**src/rtl/axis_consumer_buf.sv**
```systemverilog
// Valid/ready stream sink: DEPTH-entry FWFT buffer drained by pop, with ready throttle,
// beat/packet counters, per-packet XOR checksum and a sticky handshake checker.
module axis_consumer_buf #(
  parameter int DATA_W = 32,
  parameter int DEPTH  = 8,
  parameter int CNT_W  = 16
) (
  input  logic                       clk,
  input  logic                       rst_n,
  input  logic                       s_vld,
  output logic                       s_rdy,
  input  logic [DATA_W-1:0]          s_data,
  input  logic                       s_last,
  input  logic [3:0]                 thr_period,
  input  logic                       pop,
  output logic                       out_vld,
  output logic [DATA_W-1:0]          out_data,
  output logic                       out_last,
  output logic [$clog2(DEPTH):0]     level,
  input  logic                       stat_clr,
  output logic [CNT_W-1:0]           beat_cnt,
  output logic [CNT_W-1:0]           pkt_cnt,
  output logic [DATA_W-1:0]          pkt_csum,
  output logic                       csum_vld,
  output logic                       proto_err
);
  localparam int AW = $clog2(DEPTH);
  localparam int LW = AW + 1;

  logic [DATA_W:0]     mem_q [DEPTH];
  logic [AW-1:0]       wr_ptr_q, wr_ptr_d, rd_ptr_q, rd_ptr_d;
  logic [LW-1:0]       level_q, level_d;
  logic [3:0]          thr_cnt_q, thr_cnt_d;
  logic [DATA_W-1:0]   csum_acc_q, csum_acc_d, pkt_csum_q, pkt_csum_d;
  logic [CNT_W-1:0]    beat_cnt_q, beat_cnt_d, pkt_cnt_q, pkt_cnt_d;
  logic                csum_vld_q, csum_vld_d, proto_err_q, proto_err_d;
  logic                prev_q, prev_d, prev_last_q, prev_last_d;
  logic [DATA_W-1:0]   prev_data_q, prev_data_d;

  logic full, thr_stall, accept, do_pop, violation;

  assign full      = (level_q == LW'(DEPTH));
  assign thr_stall = (thr_period != 4'd0) && (thr_cnt_q == thr_period);
  // Ready depends on registered state only, so a pop never opens the sink in the same cycle.
  assign s_rdy     = rst_n && !full && !thr_stall;
  assign accept    = s_vld && s_rdy;
  assign do_pop    = pop && (level_q != '0);
  assign violation = prev_q && (!s_vld || (s_data != prev_data_q) || (s_last != prev_last_q));

  assign out_vld   = (level_q != '0);
  assign out_data  = mem_q[rd_ptr_q][DATA_W-1:0];
  assign out_last  = mem_q[rd_ptr_q][DATA_W];
  assign level     = level_q;
  assign beat_cnt  = beat_cnt_q;
  assign pkt_cnt   = pkt_cnt_q;
  assign pkt_csum  = pkt_csum_q;
  assign csum_vld  = csum_vld_q;
  assign proto_err = proto_err_q;

  always_comb begin
    wr_ptr_d    = accept ? wr_ptr_q + AW'(1) : wr_ptr_q;
    rd_ptr_d    = do_pop ? rd_ptr_q + AW'(1) : rd_ptr_q;
    level_d     = level_q;
    if (accept && !do_pop) level_d = level_q + LW'(1);
    else if (!accept && do_pop) level_d = level_q - LW'(1);

    thr_cnt_d = '0;
    if (thr_period != 4'd0 && !thr_stall) thr_cnt_d = thr_cnt_q + 4'd1;

    prev_d      = s_vld && !s_rdy;
    prev_data_d = s_data;
    prev_last_d = s_last;

    beat_cnt_d  = beat_cnt_q;
    pkt_cnt_d   = pkt_cnt_q;
    csum_acc_d  = csum_acc_q;
    pkt_csum_d  = pkt_csum_q;
    csum_vld_d  = 1'b0;
    proto_err_d = proto_err_q || violation;
    // Clear wins over a same-cycle accept: the beat is buffered but not counted.
    if (stat_clr) begin
      beat_cnt_d  = '0;
      pkt_cnt_d   = '0;
      csum_acc_d  = '0;
      pkt_csum_d  = '0;
      proto_err_d = 1'b0;
    end else if (accept) begin
      beat_cnt_d = beat_cnt_q + CNT_W'(1);
      if (s_last) begin
        pkt_csum_d = csum_acc_q ^ s_data;
        csum_acc_d = '0;
        pkt_cnt_d  = pkt_cnt_q + CNT_W'(1);
        csum_vld_d = 1'b1;
      end else begin
        csum_acc_d = csum_acc_q ^ s_data;
      end
    end
  end

  always_ff @(posedge clk or negedge rst_n) begin
    if (!rst_n) begin
      wr_ptr_q    <= '0;
      rd_ptr_q    <= '0;
      level_q     <= '0;
      thr_cnt_q   <= '0;
      csum_acc_q  <= '0;
      pkt_csum_q  <= '0;
      beat_cnt_q  <= '0;
      pkt_cnt_q   <= '0;
      csum_vld_q  <= 1'b0;
      proto_err_q <= 1'b0;
      prev_q      <= 1'b0;
      prev_data_q <= '0;
      prev_last_q <= 1'b0;
    end else begin
      wr_ptr_q    <= wr_ptr_d;
      rd_ptr_q    <= rd_ptr_d;
      level_q     <= level_d;
      thr_cnt_q   <= thr_cnt_d;
      csum_acc_q  <= csum_acc_d;
      pkt_csum_q  <= pkt_csum_d;
      beat_cnt_q  <= beat_cnt_d;
      pkt_cnt_q   <= pkt_cnt_d;
      csum_vld_q  <= csum_vld_d;
      proto_err_q <= proto_err_d;
      prev_q      <= prev_d;
      prev_data_q <= prev_data_d;
      prev_last_q <= prev_last_d;
    end
  end

  // Storage carries no reset; contents are only observed behind out_vld.
  always_ff @(posedge clk) begin
    if (accept) mem_q[wr_ptr_q] <= {s_last, s_data};
  end
endmodule
```
**config.mk**
```make
export PLATFORM = ihp-sg13g2
export DESIGN_NAME = axis_consumer_buf
export DESIGN_NICKNAME = d
export VERILOG_FILES = /design/src/rtl/axis_consumer_buf.sv
export SDC_FILE = /design/constraint.sdc
export NUM_CORES = 1
export LEC_CHECK = 0
export BUFFER_PORTS_ARGS = -buffer_cell sg13g2_buf_4
export CORE_MARGIN = 35
export CORE_UTILIZATION = 30
export CTS_CLUSTER_SIZE = 5
export DETAILED_ROUTE_END_ITERATION = 8
export PLACE_DENSITY = 0.55
export SLEW_MARGIN = 20
export SYNTH_ARGS = -nofsm -noshare
export SYNTH_HDL_FRONTEND = slang
export SYNTH_SLANG_ARGS = --single-unit
```
**constraint.sdc**
```tcl
create_clock -name clk -period 1.8 [get_ports clk]
set_input_delay 0.18 -clock clk [delete_from_list [all_inputs] [get_ports clk]]
set_output_delay 0.18 -clock clk [all_outputs]
set_load 0.05 [all_outputs]
```
**ihp-sg13g2_excerpts/config.mk**
```make
# Some lines of ihp-sg13g2/config.mk
# A value set with ?= is a default, which the design's own settings replace.
export DONT_USE_CELLS += \
sg13g2_lgcp_1 \
sg13g2_sighold \
sg13g2_slgcp_1 \
sg13g2_dfrbp_2
export IO_PLACER_V ?= Metal2
export IO_PLACER_H ?= Metal3
export MIN_ROUTING_LAYER    ?= Metal2
export MAX_ROUTING_LAYER    ?= Metal5
```
**ihp-sg13g2_excerpts/tech.lef**
```lef
# Some lines of ihp-sg13g2/lef/sg13g2_tech.lef
LAYER Metal1
  TYPE ROUTING ;
  DIRECTION HORIZONTAL ;
  PITCH 0.42 ;
  WIDTH 0.16 ;
END Metal1
LAYER Metal2
  TYPE ROUTING ;
  DIRECTION VERTICAL ;
  PITCH 0.48 ;
  WIDTH 0.20 ;
END Metal2
LAYER Metal3
  TYPE ROUTING ;
  DIRECTION HORIZONTAL ;
  PITCH 0.42 ;
  WIDTH 0.20 ;
END Metal3
LAYER Metal4
  TYPE ROUTING ;
  DIRECTION VERTICAL ;
  PITCH 0.48 ;
  WIDTH 0.20 ;
END Metal4
LAYER Metal5
  TYPE ROUTING ;
  DIRECTION HORIZONTAL ;
  PITCH 0.42 ;
  WIDTH 0.20 ;
END Metal5
# Some lines of ihp-sg13g2/lef/sg13g2_stdcell.lef
SITE CoreSite
  CLASS CORE ;
  SIZE 0.48 BY 3.78 ;
END CoreSite
```
**ihp-sg13g2_excerpts/setRC.tcl**
```tcl
# Some lines of ihp-sg13g2/setRC.tcl
# Resistance in kohm and capacitance in pF, per um of wire. Final timing uses extracted values instead.
set_layer_rc -layer Metal2 -resistance 2.53519E-03 -capacitance 1.69121E-04
set_layer_rc -layer Metal3 -resistance 1.54329E-03 -capacitance 1.82832E-04
set_layer_rc -layer Metal4 -resistance 6.31424E-04 -capacitance 1.66454E-04
set_layer_rc -layer Metal5 -resistance 6.84051E-04 -capacitance 8.57431E-05
set_wire_rc -signal -resistance 2.07259E-03 -capacitance 1.73072E-04
set_wire_rc -clock -resistance 2.48603E-03 -capacitance 1.44812E-04
```
**ihp-sg13g2_excerpts/cells.lib**
```liberty
/* An excerpt, not the whole library; the values are those that the flow read. It holds, for a
   selection of cell families, the type with the most instances after synthesis (run 1). Some cells
   of the worst setup path after layout (run 1) are included. Some of that path's arcs have their
   delay table, with only the index points near the path's slews and loads. Of an arc's conditions,
   only those that set its delay on the path are kept. Everything else is left out. */
/* ihp-sg13g2/lib/sg13g2_stdcell_typ_1p20V_25C.lib */
library (sg13g2_stdcell_typ_1p20V_25C) {
  delay_model : table_lookup;
  capacitive_load_unit (1,pf);
  leakage_power_unit : "1pW";
  time_unit : "1ns";
  voltage_unit : "1V";
  nom_temperature : 25;
  nom_voltage : 1.2;
  operating_conditions (sg13g2_stdcell_typ_1p20V_25C) {
    process : 1;
    temperature : 25;
    voltage : 1.2;
  }
  lu_table_template (TIMING_DELAY_7x7ds1) {
    variable_1 : input_net_transition;
    variable_2 : total_output_net_capacitance;
  }
  cell (sg13g2_a21o_1) {
    area : 12.7008;
    pin (X) {
      direction : "output";
      function : "((A1*A2)+B1)";
      max_capacitance : 0.3;
      timing () {
        related_pin : "A1";
        timing_sense : positive_unate;
        timing_type : combinational;
        when : "!B1";
        cell_rise (TIMING_DELAY_7x7ds1) {
          index_1 ("0.0966, 0.174, 0.3294, 0.6408");
          index_2 ("0.001, 0.0234, 0.039");
          values ( \
            "0.116643, 0.187459, 0.231451", \
            "0.142067, 0.214006, 0.258032", \
            "0.179515, 0.252822, 0.297045", \
            "0.23237, 0.310828, 0.354629" \
          );
        }
      }
    }
    pin (A1) {
      direction : "input";
      capacitance : 0.00271758;
    }
    pin (A2) {
      direction : "input";
      capacitance : 0.00280734;
    }
    pin (B1) {
      direction : "input";
      capacitance : 0.00263163;
    }
  }
  cell (sg13g2_buf_1) {
    area : 7.2576;
    cell_leakage_power : 110.317;
    pin (X) {
      direction : "output";
      function : "A";
      max_capacitance : 0.3;
    }
    pin (A) {
      direction : "input";
      capacitance : 0.00226339;
    }
  }
  cell (sg13g2_buf_2) {
    area : 9.072;
    pin (X) {
      direction : "output";
      function : "A";
      max_capacitance : 0.6;
      timing () {
        related_pin : "A";
        timing_sense : positive_unate;
        timing_type : combinational;
        cell_rise (TIMING_DELAY_7x7ds1) {
          index_1 ("0.0186, 0.0966");
          index_2 ("0.001, 0.0468, 0.078");
          values ( \
            "0.0560683, 0.126202, 0.169967", \
            "0.0935084, 0.164723, 0.20844" \
          );
        }
      }
    }
    pin (A) {
      direction : "input";
      capacitance : 0.00261926;
    }
  }
  cell (sg13g2_dfrbpq_1) {
    area : 48.9888;
    cell_leakage_power : 510.516;
    pin (Q) {
      direction : "output";
      function : "IQ";
      max_capacitance : 0.3;
      timing () {
        related_pin : "CLK";
        timing_sense : non_unate;
        timing_type : rising_edge;
        cell_fall (TIMING_DELAY_7x7ds1) {
          index_1 ("0.0186, 0.0966");
          index_2 ("0.0234, 0.039, 0.0648");
          values ( \
            "0.209118, 0.243731, 0.300859", \
            "0.246853, 0.281603, 0.338701" \
          );
        }
      }
    }
    pin (CLK) {
      direction : "input";
      capacitance : 0.00276968;
    }
    pin (D) {
      direction : "input";
      capacitance : 0.00141962;
    }
    pin (RESET_B) {
      direction : "input";
      capacitance : 0.00508666;
    }
    ff (IQ,IQN) {
      clear : "RESET_B'";
      clocked_on : "CLK";
      next_state : "D";
    }
  }
  cell (sg13g2_mux2_1) {
    area : 18.144;
    cell_leakage_power : 246.339;
    pin (X) {
      direction : "output";
      function : "(!S*A0)+(S*A1)";
      max_capacitance : 0.3;
    }
    pin (A0) {
      direction : "input";
      capacitance : 0.00278055;
    }
    pin (A1) {
      direction : "input";
      capacitance : 0.00288461;
    }
    pin (S) {
      direction : "input";
      capacitance : 0.00505031;
    }
  }
  cell (sg13g2_nor3_1) {
    area : 9.072;
    cell_leakage_power : 95.0841;
    pin (Y) {
      direction : "output";
      function : "!(A+B+C)";
      max_capacitance : 0.3;
      timing () {
        related_pin : "C";
        timing_sense : negative_unate;
        timing_type : combinational;
        cell_rise (TIMING_DELAY_7x7ds1) {
          index_1 ("0.0186, 0.0966, 0.174");
          index_2 ("0.001, 0.0234, 0.039");
          values ( \
            "0.05497, 0.255903, 0.392517", \
            "0.079928, 0.28532, 0.42247", \
            "0.0963977, 0.315647, 0.452484" \
          );
        }
      }
    }
    pin (A) {
      direction : "input";
      capacitance : 0.00301098;
    }
    pin (B) {
      direction : "input";
      capacitance : 0.00302226;
    }
    pin (C) {
      direction : "input";
      capacitance : 0.00289876;
    }
  }
  cell (sg13g2_nor3_2) {
    area : 16.3296;
    pin (Y) {
      direction : "output";
      function : "!(A+B+C)";
      max_capacitance : 0.6;
      timing () {
        related_pin : "B";
        timing_sense : negative_unate;
        timing_type : combinational;
        cell_rise (TIMING_DELAY_7x7ds1) {
          index_1 ("0.0186, 0.0966");
          index_2 ("0.001, 0.0468, 0.078");
          values ( \
            "0.0646975, 0.269395, 0.406645", \
            "0.0892436, 0.298488, 0.43628" \
          );
        }
      }
    }
    pin (A) {
      direction : "input";
      capacitance : 0.00575969;
    }
    pin (B) {
      direction : "input";
      capacitance : 0.0057518;
    }
    pin (C) {
      direction : "input";
      capacitance : 0.00557185;
    }
  }
  cell (sg13g2_xor2_1) {
    area : 14.5152;
    pin (X) {
      direction : "output";
      function : "(A^B)";
      max_capacitance : 0.3;
      timing () {
        related_pin : "A";
        timing_sense : positive_unate;
        timing_type : combinational;
        when : "!B";
        cell_fall (TIMING_DELAY_7x7ds1) {
          index_1 ("0.0966, 0.174");
          index_2 ("0.001, 0.0234");
          values ( \
            "0.116582, 0.179129", \
            "0.136023, 0.200303" \
          );
        }
      }
    }
    pin (A) {
      direction : "input";
      capacitance : 0.00574527;
    }
    pin (B) {
      direction : "input";
      capacitance : 0.00513561;
    }
  }
}
```
======== Word-level counts from Yosys, hierarchy flattened ========
Memory sizes are Yosys's and may differ from the RTL's.
Index checks and enable logic that the tools add are counted.
storage, ports and cells
  RAM bits ................................ 264
  logic and storage cells ................. 71
  register bits after elaboration ......... 146
  output and inout bits ................... 105
  memories ................................ 1
  input bits .............................. 42
operators by class
  bitwise gates (word level) .............. 1
  reductions and logical operators ........ 25
  add/subtract/negate cells ............... 7
  multiplexer cells ....................... 20
  equality and inequality tests ........... 4
memories
  memory  words  bits a word  rd ports  clocked after memory_dff  write ports  RTL line  RTL
  mem_q   8      33           1         0                         1            30        logic [DATA_W:0] mem_q [DEPTH];
operators by type and width
  cell                                                                number
  32-bit two-way mux                                                  6
  16-bit two-way mux                                                  5
  16-bit by 1-bit adder with 16-bit output, second input constant     2
  32-bit inequality test                                              1
  32-bit bitwise XOR                                                  1
  4-bit two-way mux                                                   3
  1-bit logical AND                                                   10
  4-bit by 1-bit adder with 4-bit output, second input constant       2
  4-bit nonzero test                                                  2
  3-bit by 1-bit adder with 3-bit output, second input constant       2
  1-bit logical NOT                                                   6
  1-bit two-way mux                                                   6
  2-bit nonzero test                                                  3
  4-bit equality test                                                 1
  4-bit equality test, second input constant                          1
  4-bit by 1-bit subtractor with 4-bit output, second input constant  1
  1-bit logical OR                                                    3
  2-bit AND reduction                                                 1
  1-bit inequality test                                               1

======== Logic depth before layout (Yosys ltp) ========
Gate-level depths: netlist (run 1).
  depth in word-level cells ............... 9
  gate-level depth with buffers ........... 10
  mapped depth without buffers ............ 5

======== Worst setup path after synthesis (run 1) ========
OpenSTA, ideal clock, no wires.
  path type ............................... flip-flop to flip-flop
  start point ............................. register pkt_cnt_q[0] (netlist: pkt_cnt[0])
  end point ............................... register pkt_cnt_q[14] (netlist: pkt_cnt[14])
  cell stages (with the launch flop) ...... 10
  arrival ................................. 1.378 ns
  path buffers ............................ 4
  required time ........................... 1.678 ns
  path slack .............................. 0.300 ns
  setup time .............................. 0.122 ns
  period minus slack after synthesis ...... 1.500 ns
  path through ............................ dfrbpq_1 > buf_8 > and4_1 > buf_2 > and4_1 > buf_2 > nand4_1 > buf_2 > nor3_1 > mux2_1
on the way
  word-level cells in the longest chain between the ends .. 4
RTL lines
  item                                      RTL line  RTL
  start, declared                           35        logic [CNT_W-1:0] beat_cnt_q, beat_cnt_d, pkt_cnt_q, pkt_cnt_d;
  start signal, assigned                    123       pkt_cnt_q <= pkt_cnt_d;
  16-bit by 1-bit adder with 16-bit output  92        pkt_cnt_d = pkt_cnt_q + CNT_W'(1);
  16-bit two-way mux                        89        if (s_last) begin
  16-bit two-way mux                        87        end else if (accept) begin
  16-bit two-way mux                        81        if (stat_clr) begin
No other way between the ends. The select of a mux whose other input is x is not followed.
A chain may end at the register's enable or synchronous reset.

======== Worst setup path after layout (run 1) ========
  start point ............................. register thr_cnt_q[0]
  end point ............................... register pkt_csum_q[10] (netlist: pkt_csum[10])
on the way
  word-level cells in the longest chain between the ends .. 7
RTL lines
  item                                  RTL line  RTL
  start, declared                       33        logic [3:0] thr_cnt_q, thr_cnt_d;
  start signal, assigned                119       thr_cnt_q <= thr_cnt_d;
  4-bit equality test                   43        assign thr_stall = (thr_period != 4'd0) && (thr_cnt_q == thr_period);
  1-bit logical AND                     43
  1-bit logical NOT                     45        assign s_rdy = rst_n && !full && !thr_stall;
  1-bit logical AND                     45
  1-bit logical AND                     46        assign accept = s_vld && s_rdy;
  2-bit nonzero test (no source line)   -
  2-bit AND reduction (no source line)  -
  end signal, assigned                  121       pkt_csum_q <= pkt_csum_d;
  end, declared                         34        logic [DATA_W-1:0] csum_acc_q, csum_acc_d, pkt_csum_q, pkt_csum_d;
No other way between the ends.

======== Cells and area after synthesis (run 1), for the excerpt's cell types ========
instances and area
  cell              number  total area (sq um)
  dfrbpq_1          410     20085.4
  mux2_1            317     5751.6
  buf_1             143     1037.8
  nor3_1            76      689.5
  xor2_1            66      958.0
  buf_2             35      317.5
  nor3_2            3       49.0
  a21o_1            3       38.1
  other types (26)  520     7355.5
  all cells         1573    36282.5

======== Cell delays on the worst setup path of the routed design (run 1) ========
Loads are pin plus wire capacitance. Wire resistance can move a delay away from a plain table lookup.
start of the path
  path type ............................... flip-flop to flip-flop
  launch clock arrival .................... 0.3290 ns
arc by arc
  cell      pins      transitions   input wire delay (ns)  slew at the input (ns)  fanout  load capacitance (pF)  arc delay (ns)  output arrival (ns)
  dfrbpq_1  CLK to Q  rise to fall  0.0000                 0.0204                  6       0.0338                 0.2327          0.5617
  xor2_1    A to X    fall to fall  0.0006                 0.1089                  1       0.0076                 0.1383          0.7006
  nor3_2    B to Y    fall to rise  0.0001                 0.0745                  3       0.0265                 0.1977          0.8983
  a21o_1    A1 to X   rise to rise  0.0011                 0.1958                  3       0.0176                 0.2004          1.0998
  buf_2     A to X    rise to rise  0.0003                 0.0852                  6       0.0342                 0.1392          1.2394
  buf_2     A to X    rise to rise  0.0004                 0.0795                  6       0.0339                 0.1358          1.3756
  buf_2     A to X    rise to rise  0.0010                 0.0791                  8       0.0394                 0.1438          1.5204
  buf_1     A to X    rise to rise  0.0012                 0.0898                  7       0.0326                 0.1717          1.6933
  nor3_1    B to Y    rise to fall  0.0006                 0.1387                  1       0.0066                 0.0836          1.7775
  nor3_1    C to Y    fall to rise  0.0001                 0.0589                  1       0.0034                 0.0894          1.8669
at the end point
  arrival ................................. 1.8669 ns
  required time ........................... 1.9918 ns
  path slack .............................. 0.1248 ns

==> impl_metrics.env, run 1 <==
export IMPL_fmax_ghz=0.5970
export IMPL_slowest_stage="dfrbpq_1"
export IMPL_place_ws_ps=33.05
export IMPL_clk_latency_ps=330
export IMPL_leakage_nw=4999
export IMPL_rows=91
export IMPL_nWellTaps=0
export IMPL_drv_fanout=1
export IMPL_tightest_slew_ps=341.0
export IMPL_syn_area_um2=36280
export IMPL_slew_viol_final=0
export IMPL_fin_ws_ps=124.8
export IMPL_critPathBufInv=4
export IMPL_clock_skew_final_ps=7.391
export IMPL_rsz0062_at_grt="true"
export IMPL_drt_iter0_drc=569
export IMPL_violations="fanout limit"
export IMPL_hold_viol=0
export IMPL_grt_pass1_wl_um=115700
export IMPL_cpMostUsedCell="buf_2"
export IMPL_clkTransAtPathRegs_ps=20
export IMPL_fillers=7096
export IMPL_synth_cells=1573
export IMPL_area_growth_pct=25.83
export IMPL_firstDrtPassIters=4
export IMPL_drive_above_1_share_pct=15.82
export IMPL_slowest_delay_ps=230
export IMPL_ir_drop_v=0.01366
export IMPL_gp_congestion=0.4998
export IMPL_min_period_ps=1675
export IMPL_crit_required_ps=1990
export IMPL_cp_cell_sequence="xor2_1 > nor3_2 > a21o_1 > buf_2 > buf_2 > buf_2 > buf_1 > nor3_1 > nor3_1"
export IMPL_wl_per_cell_um=36.68
export IMPL_synthTopCellsByArea="dfrbpq_1, mux2_1, mux4_1"
export IMPL_diodes=0
export IMPL_drcViolationCount=0
export IMPL_synth_top_cell_area_share_pct=55.36
export IMPL_die_h_um=417.8
export IMPL_first_global_vias=14240
export IMPL_initial_core_util_pct=30.35
export IMPL_cts_tree="done"
export IMPL_period_share_pct=93.06
export IMPL_synth_area_leader_cell="dfrbpq_1"
export IMPL_ys_seq_area_share_pct=55.36
export IMPL_grt_overflow_total=0
export IMPL_htree_levels=4
export IMPL_routed_wl_um=77900
export IMPL_ys_seq_elements=410
export IMPL_synth_avg_cell_area_um2=23.07
export IMPL_core_um2=119500
export IMPL_yosysWarnings=1
export IMPL_dieArea_um2=174500
export IMPL_slew_headroom_pct=86.40
export IMPL_status="finished, violations left"
export IMPL_arrival_ps=1870
export IMPL_crit_fanout=8
export IMPL_critical_path_top_delay_family="buffers and inverters"
export IMPL_p_per_area_nw_per_um2=884.9
export IMPL_vias_per_cell=6.033
export IMPL_cp_end_kind="flip-flop"
export IMPL_final_nets=2154
export IMPL_numCtsBuffers=99
export IMPL_cp_start_kind="flip-flop"
export IMPL_critPathKind="flip-flop to flip-flop"
export IMPL_fin_total_pwr_mw=40.40
export IMPL_setup_viol=0
export IMPL_via_count=12810
export IMPL_ant_nets=0
export IMPL_cts_root_buf="buf_16"
export IMPL_grt_max_degree=17
export IMPL_die_width_um=417.8
export IMPL_numPortBuffers=146
export IMPL_clock_path_buffers=3
export IMPL_dp_hpwl_um=58840
export IMPL_grt_use_total_pct=5.722
export IMPL_ios=147
export IMPL_drv_cap=0
export IMPL_clock_sinks=410
export IMPL_hold_path_class="input pin to flip-flop"
export IMPL_synth_cell_types=34
export IMPL_antenna_found_initial=0
[where the power goes]
part / internal [mW] / switching (mW) / total, mW
combinational: 5.30 / 4.73 / 10.0
sequential: 16.6 / 1.17 / 17.8
clock: 9.07 / 3.48 / 12.6
[registers in the layout (all words and copies together), names as in the netlist, 3 cells and up]
name	cells
pkt_csum	32
wr_ptr_q	3
mem_q	264
beat_cnt	16
pkt_cnt	16
level	4
rd_ptr_q	3
thr_cnt_q	4
csum_acc_q	32
prev_data_q	32
[cells in the final DEF (no fill, tap or decap), types with 9 or more instances in the layout]
cell	n
buf_2	37
dlygate4sd3_1	31
dfrbpq_1	408
inv_1	52
or3_1	9
nor2_1	38
nand4_1	43
o21ai_1	16
tiehi	264
nor2b_1	22
nor4_1	15
buf_16	113
nor3_1	76
nand3b_1	67
xor2_1	66
nand2_1	21
a21oi_1	49
mux4_1	66
nand3_1	43
mux2_1	317
buf_1	156
buf_4	165
[cells by family after synthesis]
kind of cell              Yosys count  share of synthesized area (%)
DFF                               410                          55.36
xor gates and xnor gates           74                          2.960
and+or+nand+nor                   358                          10.01
other                               1                        0.02000
buffers and inverters             274                          6.956
AOI/OAI and AO/OA                  73                          1.910
muxes                             383                          22.78
[final cells by class]
cell class              instances  area, µm²  area share [%]
flip-flops and latches        410      20090           44.00
multi-input cells             888      13680           29.97
tie cells                     264       1916           4.197
inverters                      52      283.0          0.6200
clock buffers                 113       5126           11.23
repair buffers                397       4558           9.983
[Yosys cell counts]
cell,instances
nor2b_1,22
nand3b_1,67
buf_16,3
nor4_2,4
nor2_1,39
a221oi_1,2
a21oi_1,49
nand3_1,43
mux2_1,317
buf_1,143
inv_1,52
nand2_1,21
or2_1,2
and4_1,6
nor4_1,16
a21o_1,3
tiehi,1
nor3_1,76
dfrbpq_1,410
or3_1,9
mux4_1,66
nor3_2,3
a21oi_2,1
xor2_1,66
xnor2_1,8
nand2b_1,1
buf_2,35
nand4_1,43
buf_4,24
a22oi_1,2
buf_8,17
o21ai_1,16
and2_1,5
or4_1,1
[repair_timing]
action / 4_1_cts / 5_1_grt
hold buffers: 31 / 0
endpoints found under the hold margin: 31 / 0
endpoints found under the setup margin: 10 / 54
setup buffers: 0 / 1
gates resized for setup: 5 / 8
pin swaps: 0 / 2
[metrics by stage]
step           hold slack [ps]  utilization, %  cell area (µm²)  instances  TNS [ps]
5_1_grt                  17.65           38.19            45650       2124    -193.7
2_1_floorplan            212.2               -            38190       1836         0
3_3_place_gp             287.0           33.44            39980       1979         0
4_1_cts                  7.579           38.16            45620       2123         0
3_5_place_dp             292.6           33.44            39980       1979         0
6_report                 51.51           38.19            45650       2124         0
[path summary, 6_finish.rpt]
kind / startpoint / endpoint / slack [ps] / depth (start not counted)
hold / removal: pop / rd_ptr_q[1]$_DFFE_PN0P_ / 50 / 3
setup reg to reg: thr_cnt_q[0]$_DFF_PN0_ / pkt_csum[10]$_DFFE_PN0P_ / 120 / 9
setup / recovery: thr_cnt_q[0]$_DFF_PN0_ / pkt_csum[10]$_DFFE_PN0P_ / 120 / 9
max in group asynchronous: rst_n / pkt_csum[23]$_DFFE_PN0P_ / 510 / 6
min in group asynchronous: rst_n / prev_last_q$_DFF_PN0_ / 230 / 2
hold reg to reg: pkt_csum[23]$_DFFE_PN0P_ / pkt_csum[23]$_DFFE_PN0P_ / 300 / 2
[tightest hold or removal path, stage by stage]
cell and delay, ps:
buf_4 60, nand3_1 40, xnor2_1 50
[per-layer routing]
| metal | global-route usage [%] | wire (µm) | part of all wire [%] | up-vias |
|---|---|---|---|---|
| Metal1 | - | - | - | 6751 |
| Metal5 | 0 | 0 | 0 | - |
| Metal2 | 13.28 | 40820 | 52 | 5980 |
| Metal3 | 9.900 | 36670 | 47 | 83 |
| Metal4 | 0 | 412 | 0.53 | 0 |
No activity file was read; power rests on OpenSTA's default activity.
==> run 2, diff against run 1 <==
CORE_UTILIZATION = 40   (was 30)
PLACE_DENSITY = 0.67   (was 0.55)
==> impl_metrics.env, run 2 (same netlist as run 1, synthesis figures left out) <==
export IMPL_numPortBuffers=146
export IMPL_vias_per_cell=6.152
export IMPL_initial_core_util_pct=40.89
export IMPL_hold_viol=0
export IMPL_status="finished, violations left"
export IMPL_dp_hpwl_um=54870
export IMPL_p_per_area_nw_per_um2=882.0
export IMPL_die_h_um=371.2
export IMPL_instances_no_fill=2129
export IMPL_core_um2=88740
export IMPL_clk_latency_ps=330
export IMPL_hold_path_class="input pin to flip-flop"
export IMPL_fin_ws_ps=99.63
export IMPL_min_period_ps=1700
export IMPL_ir_drop_v=0.008829
export IMPL_tns_ps=0
export IMPL_p_sw_mw=9.284
export IMPL_dp_cells=1981
export IMPL_firstDrtPassIters=4
export IMPL_slew_viol_final=0
export IMPL_numCtsBuffers=99
export IMPL_clkTransAtPathRegs_ps=20
export IMPL_slew_headroom_pct=85.46
export IMPL_nWellTaps=0
export IMPL_cts_tree="done"
export IMPL_via_count=13100
export IMPL_clock_skew_final_ps=7.014
export IMPL_cp_end_kind="flip-flop"
export IMPL_final_common_cell="dfrbpq_1"
export IMPL_first_global_vias=14380
export IMPL_clock_path_buffers=3
export IMPL_crit_required_ps=2000
export IMPL_rows=78
export IMPL_ios=147
export IMPL_final_nets=2159
export IMPL_crit_fanout=8
export IMPL_period_share_pct=94.47
export IMPL_fin_total_pwr_mw=40.28
export IMPL_gp_congestion=0.5024
export IMPL_clkPwrFrac_pct=31.1
export IMPL_drcViolationCount=0
export IMPL_drive_above_1_share_pct=15.69
export IMPL_hold_ws_ps=63.89
export IMPL_comb_power_share_pct=24.7
export IMPL_netSwitchingFraction_pct=23.05
export IMPL_drv_fanout=1
export IMPL_diodes=0
export IMPL_htree_levels=4
export IMPL_die_width_um=371.2
export IMPL_cts_root_buf="buf_16"
export IMPL_leakage_nw=3095
export IMPL_place_ws_ps=-73.90
export IMPL_rsz0062_at_grt="true"
export IMPL_drt_iter0_drc=548
export IMPL_fmax_ghz=0.5881
export IMPL_internal_power_mw=30.99
export IMPL_critPathKind="flip-flop to flip-flop"
export IMPL_cp_start_kind="flip-flop"
export IMPL_wl_per_cell_um=34.49
export IMPL_grt_max_degree=17
export IMPL_setup_viol=0
export IMPL_final_cell_mix="dfrbpq_1, mux2_1, tiehi"
export IMPL_arrival_ps=1900
export IMPL_area_growth_pct=25.85
export IMPL_regMostFlops="mem_q"
export IMPL_grt_pass1_wl_um=109300
export IMPL_drv_cap=0
export IMPL_clock_sinks=410
export IMPL_routed_wl_um=73420
export IMPL_power_frac_seq_pct=44.2
export IMPL_antenna_found_initial=0
export IMPL_grt_use_total_pct=6.818
export IMPL_grt_overflow_total=0
export IMPL_tightest_slew_ps=364.5
export IMPL_largest_register_ffs=264
export IMPL_violations="fanout limit"
export IMPL_dieArea_um2=137800
export IMPL_ant_nets=0
[run 2: repair_timing]
action,CTS,global route
hold buffers,31,0
resized for setup,5,23
setup buffers,2,2
endpoints found under the hold margin,31,0
setup endpoints to repair,36,137
pin swaps,0,1
[run 2: path summary, 6_finish.rpt]
kind                                         startpoint                      end  slack, ps  depth (start not counted)
worst max-delay path             thr_cnt_q[0]$_DFF_PN0_   mem_q[6][11]$_DFFE_PP_        100                         10
worst min-delay path                                pop  rd_ptr_q[2]$_DFFE_PN0P_         60                          3
worst max register to register   thr_cnt_q[0]$_DFF_PN0_   mem_q[6][11]$_DFFE_PP_        100                         10
worst min register to register  pkt_csum[7]$_DFFE_PN0P_  pkt_csum[7]$_DFFE_PN0P_        290                          2
max in group asynchronous                         rst_n   thr_cnt_q[2]$_DFF_PN0_        540                          6
min in group asynchronous                         rst_n    prev_last_q$_DFF_PN0_        200                          2
[run 2: layer usage]
metal,track usage (%),routed length (µm),vias to the layer above,part of all wire [%]
Metal3,11.58,33640,129,46
Metal5,0,0,-,0
Metal4,0.07245,764,2,1.0
Metal1,-,-,6771,-
Metal2,16.01,39010,6195,53
[run 2: metrics by stage]
step / instance area [µm²] / util (%)
6_report: 45660 / 51.46
5_1_grt: 45660 / 51.46
3_3_place_gp: 39880 / 44.95
2_1_floorplan: 38190 / -
3_5_place_dp: 39880 / 44.95
4_1_cts: 45550 / 51.33
[run 2: worst max-delay path, stage by stage (launching register included)]
cell and delay (ps):
dfrbpq_1 230, xor2_1 140, nor3_2 180, a21oi_2 100
buf_1 130, buf_2 140, nand4_1 60, buf_2 100
buf_8 100, buf_2 190, mux2_1 200
[run 2: power groups by stage]
| stage | Combinational, mW | Sequential (mW) | Clock (mW) |
|---|---|---|---|
| after detailed placement | 9.97 | 17.9 | 0 |
| after global routing | 10.7 | 18.0 | 13.0 |
| after floorplan | 7.29 | 17.5 | 0 |
| final | 9.95 | 17.8 | 12.5 |
| after global placement | 9.91 | 17.8 | 0 |
| after CTS | 10.1 | 17.8 | 12.6 |
[run 2: layout make-up]
| class | instances | area [µm²] |
|---|---|---|
| Clock buffer | 113 | 5126 |
| Fill cell | 4571 | 43070 |
| Inverter | 52 | 283.0 |
| Multi-Input combinational cell | 888 | 13680 |
| Sequential cell | 410 | 20090 |
| Tie cell | 264 | 1916 |
| Timing Repair Buffer | 402 | 4574 |
